==> src/rtl/casex_match_pkg.sv <==
// Shared types and the masked-compare rule for the casex match sequencer.
// Optional key mask: CASEX_MATCH_KEY_MASK_EN (used by the cmp, if and top files).
package casex_match_pkg;

    typedef enum logic [1:0] {
        ST_IDLE = 2'd0,
        ST_SCAN = 2'd1,
        ST_RESP = 2'd2
    } state_e;

    // Compare operands are zero-extended to this width; WIDTH must not exceed it.
    localparam int CMP_MAX_W = 32;

    function automatic logic mask_match(input logic [CMP_MAX_W-1:0] key,
                                        input logic [CMP_MAX_W-1:0] pat,
                                        input logic [CMP_MAX_W-1:0] care);
        return ((key ^ pat) & care) == '0;
    endfunction

endpackage

==> src/rtl/casex_match_sequencer_if.sv <==
// Config, request and response bundle for casex_match_sequencer.
// req_care exists only when CASEX_MATCH_KEY_MASK_EN is defined.
interface casex_match_sequencer_if #(
    parameter int WIDTH  = 4,
    parameter int DEPTH  = 8,
    parameter int DATA_W = 8
);
    localparam int IDX_W = $clog2(DEPTH);

    logic              cfg_valid;
    logic              cfg_ready;
    logic [IDX_W-1:0]  cfg_idx;
    logic              cfg_en;
    logic [WIDTH-1:0]  cfg_pat;
    logic [WIDTH-1:0]  cfg_care;
    logic [DATA_W-1:0] cfg_data;
    logic [DATA_W-1:0] cfg_default;

    logic              req_valid;
    logic              req_ready;
    logic [WIDTH-1:0]  req_key;
`ifdef CASEX_MATCH_KEY_MASK_EN
    logic [WIDTH-1:0]  req_care;
`endif

    logic              rsp_valid;
    logic              rsp_ready;
    logic              rsp_hit;
    logic [IDX_W-1:0]  rsp_idx;
    logic [DATA_W-1:0] rsp_data;

    modport master (
        output cfg_valid, cfg_idx, cfg_en, cfg_pat, cfg_care, cfg_data, cfg_default,
        output req_valid, req_key,
`ifdef CASEX_MATCH_KEY_MASK_EN
        output req_care,
`endif
        output rsp_ready,
        input  cfg_ready, req_ready, rsp_valid, rsp_hit, rsp_idx, rsp_data
    );

    modport slave (
        input  cfg_valid, cfg_idx, cfg_en, cfg_pat, cfg_care, cfg_data, cfg_default,
        input  req_valid, req_key,
`ifdef CASEX_MATCH_KEY_MASK_EN
        input  req_care,
`endif
        input  rsp_ready,
        output cfg_ready, req_ready, rsp_valid, rsp_hit, rsp_idx, rsp_data
    );

endinterface

==> src/rtl/casex_match_cmp.sv <==
// Single-entry don't-care compare: hit when enabled and all cared bits agree.
// With CASEX_MATCH_KEY_MASK_EN, key bits cleared in req_care_i also match anything.
module casex_match_cmp
    import casex_match_pkg::*;
#(
    parameter int WIDTH = 4
) (
    input  logic [WIDTH-1:0] key_i,
    input  logic [WIDTH-1:0] pat_i,
    input  logic [WIDTH-1:0] care_i,
`ifdef CASEX_MATCH_KEY_MASK_EN
    input  logic [WIDTH-1:0] req_care_i,
`endif
    input  logic             en_i,
    output logic             hit_o
);

    logic [CMP_MAX_W-1:0] key_w;
    logic [CMP_MAX_W-1:0] pat_w;
    logic [CMP_MAX_W-1:0] care_w;

    always_comb begin
        key_w  = '0;
        pat_w  = '0;
        care_w = '0;
        key_w[WIDTH-1:0] = key_i;
        pat_w[WIDTH-1:0] = pat_i;
`ifdef CASEX_MATCH_KEY_MASK_EN
        care_w[WIDTH-1:0] = care_i & req_care_i;
`else
        care_w[WIDTH-1:0] = care_i;
`endif
    end

    assign hit_o = en_i & mask_match(key_w, pat_w, care_w);

endmodule

==> src/rtl/casex_match_sequencer.sv <==
// Sequential first-match lookup over a DEPTH-entry pattern/care table, one entry per cycle.
// Optional per-request key mask: CASEX_MATCH_KEY_MASK_EN.
//
// state   | meaning
// IDLE    | ready for a table write or a lookup request (cfg wins)
// SCAN    | comparing entry scan_q against the latched key
// RESP    | result held on rsp_* until rsp_ready
module casex_match_sequencer
    import casex_match_pkg::*;
#(
    parameter int WIDTH  = 4,
    parameter int DEPTH  = 8,
    parameter int DATA_W = 8
) (
    input  logic                    clk,
    input  logic                    rst_n,
    casex_match_sequencer_if.slave  bus
);

    localparam int               IDX_W    = $clog2(DEPTH);
    localparam logic [IDX_W-1:0] LAST_IDX = IDX_W'(DEPTH - 1);

    logic [DEPTH-1:0]  en_q;
    logic [WIDTH-1:0]  pat_q  [DEPTH];
    logic [WIDTH-1:0]  care_q [DEPTH];
    logic [DATA_W-1:0] data_q [DEPTH];

    state_e            state_q;
    logic              rdy_q;
    logic [IDX_W-1:0]  scan_q;
    logic [IDX_W-1:0]  scan_d;
    logic [WIDTH-1:0]  key_q;
`ifdef CASEX_MATCH_KEY_MASK_EN
    logic [WIDTH-1:0]  kcare_q;
`endif
    logic [DATA_W-1:0] dflt_q;

    logic              rsp_valid_q;
    logic              rsp_hit_q;
    logic [IDX_W-1:0]  rsp_idx_q;
    logic [DATA_W-1:0] rsp_data_q;

    logic cfg_fire;
    logic req_fire;
    logic hit;

    // A pending cfg write masks req_ready so a request is never seen as taken while deferred.
    assign bus.cfg_ready = rdy_q;
    assign bus.req_ready = rdy_q & ~bus.cfg_valid;
    assign bus.rsp_valid = rsp_valid_q;
    assign bus.rsp_hit   = rsp_hit_q;
    assign bus.rsp_idx   = rsp_idx_q;
    assign bus.rsp_data  = rsp_data_q;

    assign cfg_fire = bus.cfg_valid & rdy_q;
    assign req_fire = bus.req_valid & bus.req_ready;
    assign scan_d   = scan_q + 1'b1;

    casex_match_cmp #(.WIDTH(WIDTH)) u_cmp (
        .key_i      (key_q),
        .pat_i      (pat_q[scan_q]),
        .care_i     (care_q[scan_q]),
`ifdef CASEX_MATCH_KEY_MASK_EN
        .req_care_i (kcare_q),
`endif
        .en_i       (en_q[scan_q]),
        .hit_o      (hit)
    );

    always_ff @(posedge clk or negedge rst_n) begin
        if (!rst_n) begin
            state_q     <= ST_IDLE;
            rdy_q       <= 1'b0;
            scan_q      <= '0;
            key_q       <= '0;
`ifdef CASEX_MATCH_KEY_MASK_EN
            kcare_q     <= '0;
`endif
            dflt_q      <= '0;
            rsp_valid_q <= 1'b0;
            rsp_hit_q   <= 1'b0;
            rsp_idx_q   <= '0;
            rsp_data_q  <= '0;
            en_q        <= '0;
            for (int i = 0; i < DEPTH; i++) begin
                pat_q[i]  <= '0;
                care_q[i] <= '0;
                data_q[i] <= '0;
            end
        end else begin
            case (state_q)
                ST_IDLE: begin
                    rdy_q <= 1'b1;
                    if (cfg_fire) begin
                        en_q[bus.cfg_idx]   <= bus.cfg_en;
                        pat_q[bus.cfg_idx]  <= bus.cfg_pat;
                        care_q[bus.cfg_idx] <= bus.cfg_care;
                        data_q[bus.cfg_idx] <= bus.cfg_data;
                    end else if (req_fire) begin
                        key_q   <= bus.req_key;
`ifdef CASEX_MATCH_KEY_MASK_EN
                        kcare_q <= bus.req_care;
`endif
                        dflt_q  <= bus.cfg_default;
                        scan_q  <= '0;
                        rdy_q   <= 1'b0;
                        state_q <= ST_SCAN;
                    end
                end
                ST_SCAN: begin
                    if (hit) begin
                        rsp_valid_q <= 1'b1;
                        rsp_hit_q   <= 1'b1;
                        rsp_idx_q   <= scan_q;
                        rsp_data_q  <= data_q[scan_q];
                        state_q     <= ST_RESP;
                    end else if (scan_q == LAST_IDX) begin
                        rsp_valid_q <= 1'b1;
                        rsp_hit_q   <= 1'b0;
                        rsp_idx_q   <= '0;
                        rsp_data_q  <= dflt_q;
                        state_q     <= ST_RESP;
                    end else begin
                        scan_q <= scan_d;
                    end
                end
                ST_RESP: begin
                    if (bus.rsp_ready) begin
                        rsp_valid_q <= 1'b0;
                        rsp_hit_q   <= 1'b0;
                        rsp_idx_q   <= '0;
                        rsp_data_q  <= '0;
                        rdy_q       <= 1'b1;
                        state_q     <= ST_IDLE;
                    end
                end
                default: begin
                    state_q <= ST_IDLE;
                end
            endcase
        end
    end

endmodule

==> src/flat_wrapper.sv <==
// flat-port wrapper written by rule: the top's interface ports become plain ports
module casex_match_sequencer_flat import casex_match_pkg::*;
#(
    parameter int WIDTH  = 4,
    parameter int DEPTH  = 8,
    parameter int DATA_W = 8
)
  (clk, rst_n, bus_cfg_valid, bus_cfg_idx, bus_cfg_en, bus_cfg_pat, bus_cfg_care, bus_cfg_data, bus_cfg_default, bus_req_valid, bus_req_key, bus_rsp_ready, bus_cfg_ready, bus_req_ready, bus_rsp_valid, bus_rsp_hit, bus_rsp_idx, bus_rsp_data);
  casex_match_sequencer_if #(.WIDTH(WIDTH), .DEPTH(DEPTH), .DATA_W(DATA_W)) bus_i ();
  input  logic clk;
  input  logic rst_n;
  input wire logic [$bits(bus_i.cfg_valid)-1:0] bus_cfg_valid;
  input wire logic [$bits(bus_i.cfg_idx)-1:0] bus_cfg_idx;
  input wire logic [$bits(bus_i.cfg_en)-1:0] bus_cfg_en;
  input wire logic [$bits(bus_i.cfg_pat)-1:0] bus_cfg_pat;
  input wire logic [$bits(bus_i.cfg_care)-1:0] bus_cfg_care;
  input wire logic [$bits(bus_i.cfg_data)-1:0] bus_cfg_data;
  input wire logic [$bits(bus_i.cfg_default)-1:0] bus_cfg_default;
  input wire logic [$bits(bus_i.req_valid)-1:0] bus_req_valid;
  input wire logic [$bits(bus_i.req_key)-1:0] bus_req_key;
  input wire logic [$bits(bus_i.rsp_ready)-1:0] bus_rsp_ready;
  output wire logic [$bits(bus_i.cfg_ready)-1:0] bus_cfg_ready;
  output wire logic [$bits(bus_i.req_ready)-1:0] bus_req_ready;
  output wire logic [$bits(bus_i.rsp_valid)-1:0] bus_rsp_valid;
  output wire logic [$bits(bus_i.rsp_hit)-1:0] bus_rsp_hit;
  output wire logic [$bits(bus_i.rsp_idx)-1:0] bus_rsp_idx;
  output wire logic [$bits(bus_i.rsp_data)-1:0] bus_rsp_data;
  assign bus_i.cfg_valid = bus_cfg_valid;
  assign bus_i.cfg_idx = bus_cfg_idx;
  assign bus_i.cfg_en = bus_cfg_en;
  assign bus_i.cfg_pat = bus_cfg_pat;
  assign bus_i.cfg_care = bus_cfg_care;
  assign bus_i.cfg_data = bus_cfg_data;
  assign bus_i.cfg_default = bus_cfg_default;
  assign bus_i.req_valid = bus_req_valid;
  assign bus_i.req_key = bus_req_key;
  assign bus_i.rsp_ready = bus_rsp_ready;
  assign bus_cfg_ready = bus_i.cfg_ready;
  assign bus_req_ready = bus_i.req_ready;
  assign bus_rsp_valid = bus_i.rsp_valid;
  assign bus_rsp_hit = bus_i.rsp_hit;
  assign bus_rsp_idx = bus_i.rsp_idx;
  assign bus_rsp_data = bus_i.rsp_data;
  casex_match_sequencer #(.WIDTH(WIDTH), .DEPTH(DEPTH), .DATA_W(DATA_W)) u_core (.clk(clk), .rst_n(rst_n), .bus(bus_i));
endmodule
==> config.mk <==
export PLATFORM = ihp-sg13g2
export DESIGN_NAME = casex_match_sequencer_flat
export DESIGN_NICKNAME = d
export VERILOG_FILES = /design/src/rtl/casex_match_pkg.sv /design/src/rtl/casex_match_sequencer_if.sv /design/src/rtl/casex_match_cmp.sv /design/src/rtl/casex_match_sequencer.sv /design/src/flat_wrapper.sv
export SDC_FILE = /design/constraint.sdc
export NUM_CORES = 1
export LEC_CHECK = 0
export ABC_AREA = 1
export BUFFER_PORTS_ARGS = -buffer_cell sg13g2_buf_2
export CAP_MARGIN = 40
export CORE_MARGIN = 24
export CORE_UTILIZATION = 39
export CTS_CLUSTER_SIZE = 5
export DETAILED_ROUTE_END_ITERATION = 16
export SLEW_MARGIN = 20
export SYNTH_ARGS = -nofsm -noshare
export SYNTH_HDL_FRONTEND = slang
export SYNTH_SLANG_ARGS = --single-unit
==> constraint.sdc <==
create_clock -name clk -period 1.6 [get_ports clk]
set_input_delay 0.16 -clock clk [delete_from_list [all_inputs] [get_ports clk]]
set_output_delay 0.16 -clock clk [all_outputs]
set_load 0.05 [all_outputs]
==> summary.md, run 1 <==
| Metric | Value |
|---|---|
| First-pass GRT wire length | 46.96 mm |
| HP Start | bus_rsp_ready |
| Yosys reg bits | around 170 |
| CTS Root Cell | buf_8 |
| Worst Path Max Fanout | 7 |
| Post-DP HPWL | between 20 and 25 mm |
| Most common cell after layout, fill and taps aside | nand2_1 |
| Final hold slack | roughly 52 ps |
| CP Launch Type | register |
| Final nets | roughly 1100 |
| Synthesis-to-layout area growth | 20.98% |
| Die area | between 0.05 and 0.06 sq mm |
| Avg Inst Size Synth | roughly 16 sq um |
| Worst Tran Pin Value | about 310 ps |
| Vias post-DR | just under 7000 |
| Clock sinks | around 170 |
| Reg2Reg Launch Point | u_core.scan_q[0] |
| CP Data Required Time | about 1900 ps |
| First drt pass iteration count | 4 |
| Type of the most critical hold path | in -> reg |
| Largest net degree at the start of global routing | 17 |
| Pins Over Slew Limit | 0 |
| Rel. slew slack | 0.8767 |
| Routed wire per std cell | ~27 um |
| Mapped Cells | 907 |
| Clock Tree Buf Depth | 3 |
| Status | finished with violations |
| Num rows | 50 |
| Max Cap Viol | 0 |
| DRT iter0 DRCs | between 200 and 300 |
| RSZ-0062 raised after global routing | yes |
| CTS tree | done |
| Failing checks | max-fanout violations, negative setup slack |
| Vias/cell | just over 6 |
| RePlAce Congestion | slightly above 0.5 |
| Initial core utilization | 0.3986 |
| Crit-path leading delay family | simple AND/OR/NAND/NOR gates |
| H-tree depth | 5 |
| Crit-path slowest cell | dfrbpq_2 |
| Core Area | ~0.036 sq mm |
| Syn nets | approximately 940 |
| Reg2Reg Depth | 15 |
| Pre-CTS WS | -107.1 ps |
| Final Hold Fails | 0 |
| GRT Total Usage | 0.06929 |
| R2R Setup Slk | -60 ps |
| Instance count on the critical path | 15 |
| Max-fanout violation count | 1 |
| Pwr Density | between 1000 and 1500 mW/mm^2 |
| Reg2Reg Capture Point | u_core.bus.rsp_data[1] |
| Overall Power | about 18 mW |
| Number of global-route vias before repair | roughly 7200 |
| Final number of setup-violating endpoints | 13 |
| Critical path class | reg -> reg |
| Placed instance count | between 1000 and 1500 |
| Fin crit share | 1.035 |
| CP Buf/Inv Count | 2 |
| Residual DRC | 0 |
| Post-DRT Antenna Nets | 0 |
| Commonest non-fill, non-tap cells in the layout | nand2_1, dfrbpq_1, o21ai_1 |
| Worst Setup End Kind | register |
| Tapcells | 0 |
| Share of layout cells above drive strength 1 | 0.1933 |
| Worst setup margin | -56.41 ps |
| Yosys cell types | 29 |
| Synthesized cell area | around 0.015 sq mm |
| Sequential element share of the synthesized area | 0.5628 |
| Critical path's largest stage delay | 280 ps |
| Skew final | 5.963 ps |
| Worst vdd ir | approximately 22 mV |
| Final WL | between 30 and 40 mm |
| Fin crit period | 1656 ps |
| Ant diodes | 0 |
| Initial antenna violation count | 0 |
| Synthesis Warnings | 1 |
| Clock latency on the worst-skew pair | ~370 ps |
| Leakage | between 1000 and 1500 nW |
| Worst Hold Depth | 4 |
| Worst Hold End | u_core.state_q[1] |
| Final Core Density | 0.4822 |
| CP most frequent cell | nand2_2 |
| Global route total overflow | 0 |
| Layout Cells excl Fill | between 1000 and 1500 |
| # IOs | 52 |
| I/O Buffers | about 50 |
| Crit path cell chain | nand2_2, nor2b_1, nor2_1, nand3_1, buf_1, nand3_1, nand3_1, nand2_1, nor2b_2, nand2_2, nand2_2, nand3_1, buf_2, nand2_2, nand2_2 |
| CP arrival | approximately 1900 ps |
| Max Clock Freq | 0.6037 GHz |
| Clock-pin slew on the worst setup and hold paths | 30 ps |
| Ys flop type | dfrbpq_1 |
| Die height | about 240 um |
| CTS Buf Count | 49 |
| Chip width | around 240 um |
==> timing repair <==
action                                 CTS  global route
pin swaps                                1            34
setup buffers                            2             9
gates resized for setup                  5            48
endpoints found under the hold margin   12             0
setup endpoints to repair               14            16
hold buffers                            12             0
==> per-layer routing <==
layer	global-route usage	vias up	routed length [um]
Metal1	-	3512	-
Metal2	0.1486	3156	14150
Metal3	0.1292	82	15440
Metal4	0.0007467	3	625
Metal5	0	-	6
==> stage by stage <==
stage               cell area (sq um)  TNS, ps
floorplan                       14540        0
global placement                15540   -981.9
detailed placement              15540    -1152
CTS                             17310        0
global route                    17590    -2025
finish                          17590   -558.4
==> flip-flops by register name, summed over array words and instances, names as in the netlist <==
signal and cells:
u_core.data_q 64, u_core.pat_q 32, u_core.care_q 32, u_core.bus.rsp_idx 3, u_core.dflt_q 8, u_core.key_q 4, u_core.bus.cfg_ready 1, u_core.bus.rsp_hit 1
u_core.bus.rsp_data 8, u_core.state_q 2, u_core.scan_q 3, u_core.bus.rsp_valid 1, u_core.en_q 8
==> worst max path at each step <==
stage | start | to
after floorplan | u_core.bus.cfg_ready | u_core.dflt_q[3]
after global placement | u_core.scan_q[0] | u_core.bus.rsp_data[0]
after detailed placement | u_core.scan_q[0] | u_core.bus.rsp_idx[2]
after CTS | u_core.scan_q[0] | u_core.bus.rsp_data[4]
after global routing | u_core.scan_q[0] | u_core.bus.rsp_data[1]
final | u_core.scan_q[0] | u_core.bus.rsp_data[1]
==> where the power goes <==
part | internal [mW] | switching [mW] | total (mW)
sequential | 8.39 | 0.735 | 9.13
clock | 2.98 | 1.38 | 4.35
combinational | 2.22 | 2.72 | 4.94
==> worst reg2reg max path, stage by stage (launching register included) <==
cell and delay, ps:
dfrbpq_2 280, nand2_2 170, nor2b_1 90, nor2_1 50, nand3_1 70, buf_1 80, nand3_1 80, nand3_1 60
nand2_1 60, nor2b_2 90, nand2_2 70, nand2_2 40, nand3_1 150, buf_2 160, nand2_2 40, nand2_2 40
==> synthesized netlist by cell type (2+ instances only) <==
master,count,area (sq um)
inv_2,2,14.52
buf_8,6,141.5
nand3_1,71,644.1
nor2b_1,15,136.1
nor3_1,5,45.36
nand2b_1,61,553.4
a21oi_1,26,235.9
and3_1,2,25.40
inv_1,37,201.4
nand2_1,218,1582
dfrbpq_1,167,8181
o21ai_1,144,1306
nand2_2,24,261.3
buf_1,41,297.6
a22oi_1,14,151.9
buf_4,8,116.1
buf_2,4,36.29
mux2_1,8,145.2
nor2_2,4,43.55
nor2_1,41,297.6
==> cells by family after synthesis <==
logic type | after synthesis | synth area share
buffers and inverters | 100 | 0.05754
AND/OR/NAND/NOR | 445 | 0.2503
AO/OA/AOI/OAI | 187 | 0.1194
multiplexers | 8 | 0.009985
flip-flops | 167 | 0.5628
==> final cells by class <==
class	count	area [sq um]
inverter	41	252.2
clock inverter	7	38.10
timing repair buffer	203	1963
clock buffer	49	1504
fill	2104	18880
sequential	167	8185
multi-input combinational	640	5645
No activity file was read; power rests on OpenSTA's default activity.
==> inputs of run 2 (changes only) <==
--- a/config.mk
+++ b/config.mk
@@ -5,7 +5,6 @@
 export SDC_FILE = /design/constraint.sdc
 export NUM_CORES = 1
 export LEC_CHECK = 0
-export ABC_AREA = 1
 export BUFFER_PORTS_ARGS = -buffer_cell sg13g2_buf_2
 export CAP_MARGIN = 40
 export CORE_MARGIN = 24
==> run 2 against run 1 <==
Against the previous run:
- the flow finishes with violations (max-fanout violations)
- global-route usage is 0.81 points lower
- synthesized area is 3.3% lower
- hold slack worse by 28 ps
- clock-buffer cell count unchanged
- sequential share of layout area is 2.6 points higher
- register-to-register slack better by 110 ps
- core utilization fell by 0.80 points
- fmax rose by 7.3%
- cell area down 5.3%
- clock skew up 8.1 ps
- first-iteration DRC count down 41%
- critical path type unchanged
- critical endpoint unchanged
- largest cell class unchanged
==> summary.md, run 2 <==
| Metric | Value |
|---|---|
| Core Area | 0.03512 sq mm (-3.7%) |
| Tapcells | 0 (unchanged) |
| Post-DRT Antenna Nets | 0 (unchanged) |
| Critical path class | reg -> reg |
| Share of power burned in registers | 0.508 (+0.012) |
| Fin crit period | 1544 ps (-112.9 ps) |
| Routed wire per std cell | 36.38 um (+33%) |
| Share of the synthesized area in the top cell type | 0.5823 (+0.01947) |
| Worst Tran Pin Value | 286.7 ps (-22.62 ps) |
| GRT Total Usage | 0.06117 (-0.008123) |
| Max Cap Viol | 0 (unchanged) |
| Critical path's largest stage delay | 200 ps (-80 ps) |
| # IOs | 52 (unchanged) |
| Top-count cell post-synth | dfrbpq_1 |
| Synth area leader | dfrbpq_1 |
| Crit-path slowest cell | dfrbpq_1 |
| Worst Path Max Fanout | 6 (-1) |
| Yosys reg bits | 167 (unchanged) |
| Pwr Density | 1082 mW/mm^2 (+3.4%) |
| Yosys cell types | 31 (+6.9%) |
| Share of layout cells above drive strength 1 | 0.1972 (+0.003907) |
| Final number of setup-violating endpoints | 0 (-13) |
| First drt pass iteration count | 4 (unchanged) |
| Clock latency on the worst-skew pair | 370 ps (about the same) |
| Final hold slack | 24.01 ps (-28.42 ps) |
| Number of global-route vias before repair | 5389 (-25%) |
| Fraction of power consumed by combinational cells | 0.250 (-0.018) |
| Final Hold Fails | 0 (unchanged) |
| Metal2 wire length | 13.94 mm (-1.5%) |
| Commonest non-fill, non-tap cells in the layout | dfrbpq_1, mux2_1, buf_2 |
| Num rows | 49 (-2.0%) |
| CP Buf/Inv Count | 3 (+1) |
| Ys flop type | dfrbpq_1 |
| Overall Power | 18.03 mW (-2.1%) |
| Most common cell after layout, fill and taps aside | dfrbpq_1 |
| Avg Inst Size Synth | 25.32 sq um (+58%) |
| Max-fanout violation count | 1 (unchanged) |
| Die height | 237.8 um (-1.4%) |
| Top flop regs | u_core.data_q x64, u_core.care_q x32, u_core.pat_q x32 |
| Initial core utilization | 0.4001 (+0.001496) |
| DRT iter0 DRCs | 176 (-41%) |
| Fin crit share | 0.9647 (-0.07056) |
| Clock-pin slew on the worst setup and hold paths | 30 ps (about the same) |
| RSZ-0062 raised after global routing | yes |
| Synth cell count leaders | dfrbpq_1, mux2_1, buf_1 |
| Mapped Cells | 555 (-39%) |
| Sequential element share of the synthesized area | 0.5823 (+0.01947) |
| Global route total overflow | 0 (unchanged) |
| Post-DP HPWL | 18.84 mm (-15%) |
| Final WL | 26.19 mm (-13%) |
| Chip width | 237.8 um (-1.4%) |
| Leakage | 1289 nW (-1.0%) |
| Status | finished with violations |
| CP arrival | 1770 ps (-140 ps) |
| RePlAce Congestion | 0.4947 (-4.3%) |
| Failing checks | max-fanout violations |
| Syn nets | 592 (-37%) |
| Most flops, register | u_core.data_q |
| Routed Metal4 length | 295 um (-53%) |
| Synthesis Warnings | 1 (unchanged) |
| Ant diodes | 0 (unchanged) |
| Synthesis-to-layout area growth | 18.53% |
| Die area | 0.05655 sq mm (-2.7%) |
| Internal power | 13.97 mW (+2.8%) |
| Metal3 wire len | 11.96 mm (-23%) |
| Net Sw Power | 4.057 mW (-16%) |
| Clock sinks | 167 (unchanged) |
| Final Core Density | 0.4742 (-0.007995) |
| Largest register FFs | 64 (unchanged) |
| Worst vdd ir | 17.39 mV (-22%) |
| CP Launch Type | register |
| Final nets | 752 (-34%) |
| Rel. slew slack | 0.8857 (+0.009020) |
| First-pass GRT wire length | 40.25 mm (-14%) |
| Crit path cell chain | buf_8, buf_1, xor2_1, a22oi_1, o21ai_1, nand4_1, and4_2, and2_2, buf_4, a221oi_1 |
| Type of the most critical hold path | in -> reg |
| CTS tree | done |
| CP Data Required Time | 1820 ps (-30 ps) |
| Crit-path leading delay family | simple AND/OR/NAND/NOR gates |
| Initial antenna violation count | 0 (unchanged) |
| Worst Setup End Kind | register |
| Max Clock Freq | 0.6479 GHz (+7.3%) |
| Switching part of the total | 0.2250 (-0.03707) |
| Clk pwr share | 0.242 (+0.006) |
| Largest net degree at the start of global routing | 17 (unchanged) |
| CTS Root Cell | buf_8 |
| H-tree depth | 5 (unchanged) |
| Residual DRC | 0 (unchanged) |
| Vias/cell | 6.701 (+9.9%) |
| Vias post-DR | 4825 (-29%) |
| CTS Buf Count | 49 (unchanged) |
| Clock Tree Buf Depth | 3 (unchanged) |
| I/O Buffers | 51 (unchanged) |
| Synthesized cell area | 0.01405 sq mm (-3.3%) |
| Skew final | 14.04 ps (+8.072 ps) |
| Pins Over Slew Limit | 0 (unchanged) |
| Synth area leaders | dfrbpq_1, mux2_1, mux4_1 |
## run 2: cell types whose count changed in the layout (fill, tap and decap cells not counted), moves of 28 or more
cell / delta
buf_1: -28
nand2_2: -40
nand3_1: -60
o21ai_1: -134
nor2_1: -34
inv_1: -29
nand2b_1: -56
mux2_1: +143
nand2_1: -186
## run 2: layer usage
layer | global-route usage | part of all wire | vias up
Metal1 | - | - | 2468
Metal2 | 0.1501 | 0.53 | 2324
Metal3 | 0.09961 | 0.46 | 33
Metal4 | 0 | 0.011 | 0
Metal5 | 0 | 0 | -
## run 2: worst paths after layout
path / startpoint / to / slack (ps) / cells past startpoint
setup / recovery: u_core.key_q[3] / u_core.bus.rsp_data[1] / 60 / 10
hold / removal: bus_rsp_ready / u_core.state_q[1] / 20 / 3
setup reg to reg: u_core.key_q[3] / u_core.bus.rsp_data[1] / 60 / 10
hold reg to reg: u_core.bus.rsp_valid / u_core.bus.rsp_valid / 290 / 2
max in group asynchronous: rst_n / u_core.data_q[59] / 980 / 3
min in group asynchronous: rst_n / u_core.pat_q[16] / 190 / 2
## run 2: repair_timing
action                                  in CTS  in global routing
gates resized for setup                      5                 11
setup buffers                                0                 12
hold buffers                                12                  2
endpoints found under the setup margin       7                 25
pin swaps                                    0                  8
endpoints found under the hold margin       12                  3
## run 2: kinds of logic after synthesis
kind of cell    Yosys count  share of synthesized area
simple gates             86                    0.05540
mux                     174                     0.2574
flops                   167                     0.5823
xor+xnor                 23                    0.02376
buf+inv                  64                    0.04765
compound gates           41                    0.03356
## run 2: through the flow
step	setup TNS (ps)	cell area (sq um)	cells	setup WS (ps)
2_1_floorplan	0	14050	555	57.08
3_3_place_gp	-79.01	14740	638	-44.82
3_5_place_dp	-172.0	14740	638	-65.87
4_1_cts	0	16500	706	22.69
5_1_grt	-49.36	16650	720	-29.07
6_report	0	16650	720	56.48
## run 2: power groups by stage
stage	Sequential, mW	Combinational, mW	Clock, mW
2_1_floorplan	9.16	3.31	0
3_3_place_gp	9.14	4.29	0
3_5_place_dp	9.20	4.35	0
4_1_cts	9.17	4.43	4.38
5_1_grt	9.32	4.86	4.57
6_report	9.16	4.51	4.36
## run 2: cell type report
class / instances / area [sq um]
flip-flops and latches: 167 / 8187
inverters: 8 / 43.55
clock inverters: 7 / 38.10
clock buffers: 49 / 1504
fillers: 1921 / 18460
multi-input cells: 324 / 5213
repair buffers: 165 / 1669
## run 2: worst min-delay path, delay by kind of cell
family / cells / cell delay [ps]
AOI/OAI and AO/OA: 1 / 60
buffers and inverters: 1 / 60
and+or+nand+nor: 1 / 70
==> inputs of run 3 (changes only) <==
--- a/config.mk
+++ b/config.mk
@@ -11,6 +11,7 @@
 export CORE_UTILIZATION = 39
 export CTS_CLUSTER_SIZE = 5
 export DETAILED_ROUTE_END_ITERATION = 16
+export RECOVER_POWER = 100
 export SLEW_MARGIN = 20
 export SYNTH_ARGS = -nofsm -noshare
 export SYNTH_HDL_FRONTEND = slang
==> run 3 against run 2 <==
Against the previous run:
- the run still ends with max-fanout violations unresolved
- total power fell by 0.29%
- hold slack barely moved
- combinational power fell by 0.9%
- clock power barely moved
- via count rose by 0.10%
- register-to-register slack barely moved
- clock-buffer cell count did not move
- first-iteration DRC count rose by 7.4%
- sequential power barely moved
- non-clock buffer count did not move
==> summary.md, run 3 (synthesis results as in run 2) <==
| Metric | Value |
|---|---|
| Global-route Metal4 utilization | 0 (unchanged) |
| GR Util Metal3 | 0.09961 (unchanged) |
| GRT Total Usage | 0.06117 (unchanged) |
| Fin crit period | 1529 ps (-14.79 ps) |
| Share of power burned in registers | 0.509 (about the same) |
| Die height | 237.8 um (unchanged) |
| Chip width | 237.8 um (unchanged) |
| Worst Tran Pin Value | 328.8 ps (+42.19 ps) |
| Clock-pin slew on the worst setup and hold paths | 30 ps (about the same) |
| Vias post-DR | 4830 (+0.10%) |
| Initial core utilization | 0.4001 (unchanged) |
| Leakage | 1290 nW (about the same) |
| Number of global-route vias before repair | 5389 (unchanged) |
| Tapcells | 0 (unchanged) |
| RePlAce Congestion | 0.4947 (unchanged) |
| CP arrival | 1780 ps (about the same) |
| Status | finished with violations |
| Rel. slew slack | 0.8688 (-0.01683) |
| Net Sw Power | 4.049 mW (-0.20%) |
| Routed wire per std cell | 36.33 um (-0.13%) |
| # IOs | 52 (unchanged) |
| Final number of setup-violating endpoints | 0 (unchanged) |
| Die area | 0.05655 sq mm (unchanged) |
| Metal2 usage | 0.1501 (unchanged) |
| CTS Buf Count | 49 (unchanged) |
| Ant diodes | 0 (unchanged) |
| Final WL | 26.16 mm (-0.13%) |
| CTS tree | done |
| Reg2Reg Depth | 10 (unchanged) |
| Pwr Density | 1084 mW/mm^2 (+0.14%) |
| Max Cap Viol | 0 (unchanged) |
| CTS Root Cell | buf_8 |
| Most flops, register | u_core.data_q |
| Commonest non-fill, non-tap cells in the layout | dfrbpq_1, mux2_1, buf_1 |
| DP Area | 0.01474 sq mm (unchanged) |
| Max Clock Freq | 0.6541 GHz (+0.97%) |
| Fin area | 0.01658 sq mm (-0.43%) |
| Fin crit share | 0.9555 (-0.009241) |
| Pins Over Slew Limit | 0 (unchanged) |
| Global route total overflow | 0 (unchanged) |
| Num rows | 49 (unchanged) |
| Clk pwr share | 0.242 (about the same) |
| Clock latency on the worst-skew pair | 370 ps (about the same) |
| Final Hold Fails | 0 (unchanged) |
| First-pass GRT wire length | 40.25 mm (unchanged) |
| Residual DRC | 0 (unchanged) |
| Setup TNS Final | 0 ps (unchanged) |
| Synthesis-to-layout area growth | 18.03% |
| Clock sinks | 167 (unchanged) |
| Worst Path Max Fanout | 6 (unchanged) |
| Largest net degree at the start of global routing | 17 (unchanged) |
| Type of the most critical hold path | in -> reg |
| Worst Hold Depth | 3 (unchanged) |
| Post-DRT Antenna Nets | 0 (unchanged) |
| Largest register FFs | 64 (unchanged) |
| Post-DP HPWL | 18.84 mm (unchanged) |
| Skew final | 14.07 ps (+0.03630 ps) |
| H-tree depth | 5 (unchanged) |
| Critical path class | reg -> reg |
| Worst Setup End Kind | register |
| Initial antenna violation count | 0 (unchanged) |
| DRT iter0 DRCs | 189 (+7.4%) |
| Core Area | 0.03512 sq mm (unchanged) |
| Vias/cell | 6.708 (+0.10%) |
| Top flop regs | u_core.data_q x64, u_core.care_q x32, u_core.pat_q x32 |
| RSZ-0062 raised after global routing | yes |
| Max-fanout violation count | 1 (unchanged) |
| Worst vdd ir | 17.36 mV (-0.19%) |
| First drt pass iteration count | 4 (unchanged) |
| Switching part of the total | 0.2252 (about the same) |
| I/O Buffers | 51 (unchanged) |
| Fraction of power consumed by combinational cells | 0.248 (-0.002) |
| Share of layout cells above drive strength 1 | 0.1653 (-0.03194) |
| Most common cell after layout, fill and taps aside | dfrbpq_1 |
| Clock Tree Buf Depth | 3 (unchanged) |
| Final nets | 752 (unchanged) |
| CP Data Required Time | 1850 ps (+30 ps) |
| CP Launch Type | register |
| GR peak layer | Metal2 |
| Internal power | 13.93 mW (-0.31%) |
| Failing checks | max-fanout violations |
[run 3: timing repair]
action                                  in CTS  in global routing
pin swaps                                    0                  8
cloned                                       0                  0
setup buffers                                0                 12
gates resized for setup                      5                 11
hold endpoints to repair                    12                  3
hold buffers                                12                  2
endpoints found under the setup margin       7                 25
[run 3: per-layer routing]
metal | vias up | wire length, um | share of wire
Metal5 | - | 0 | 0
Metal4 | 0 | 206 | 0.0079
Metal3 | 32 | 11920 | 0.46
Metal2 | 2327 | 14030 | 0.54
Metal1 | 2471 | - | -
[run 3: power groups by stage]
stage / clock network [mW] / registers (mW) / logic [mW]
floorplan: 0 / 9.16 / 3.31
global placement: 0 / 9.14 / 4.29
detailed placement: 0 / 9.20 / 4.35
CTS: 4.38 / 9.17 / 4.43
global route: 4.57 / 9.32 / 4.82
finish: 4.36 / 9.15 / 4.47
[run 3: cell type report]
class,instances,area [sq um]
multi-input cells,324,5213
inverters,8,43.55
flip-flops and latches,167,8187
clock inverters,7,38.10
fillers,1934,18530
clock buffers,49,1504
repair buffers,165,1598
[run 3: metrics by stage]
stage / utilization / setup slack (ps) / total power, mW / std cells / hold slack (ps)
after floorplan: - / 57.08 / 12.47 / 555 / 257.0
after global routing: 0.4722 / -29.07 / 18.71 / 720 / 0.8205
after CTS: 0.4697 / 22.69 / 17.98 / 706 / 3.909
final: 0.4722 / 71.27 / 17.98 / 720 / 23.88
after global placement: 0.4198 / -44.82 / 13.43 / 638 / 281.6
after detailed placement: 0.4198 / -65.87 / 13.55 / 638 / 292.3
[run 3: worst max-delay path, stage by stage (launching register included)]
cell	delay (ps)
dfrbpq_1	190
buf_8	90
buf_1	90
xor2_1	100
a221oi_1	160
o21ai_1	80
nand4_1	70
and4_2	230
and2_2	160
buf_2	100
mux2_1	150
[run 3: final timing paths]
check                                     start  slack [ps]                    end
setup / recovery                u_core.key_q[3]          70  u_core.bus.rsp_idx[0]
setup reg to reg                u_core.key_q[3]          70  u_core.bus.rsp_idx[0]
min in group asynchronous                 rst_n         280       u_core.pat_q[16]
max in group asynchronous                 rst_n         800      u_core.data_q[31]
hold reg to reg            u_core.bus.rsp_valid         290   u_core.bus.rsp_valid
hold / removal                    bus_rsp_ready          20      u_core.state_q[1]
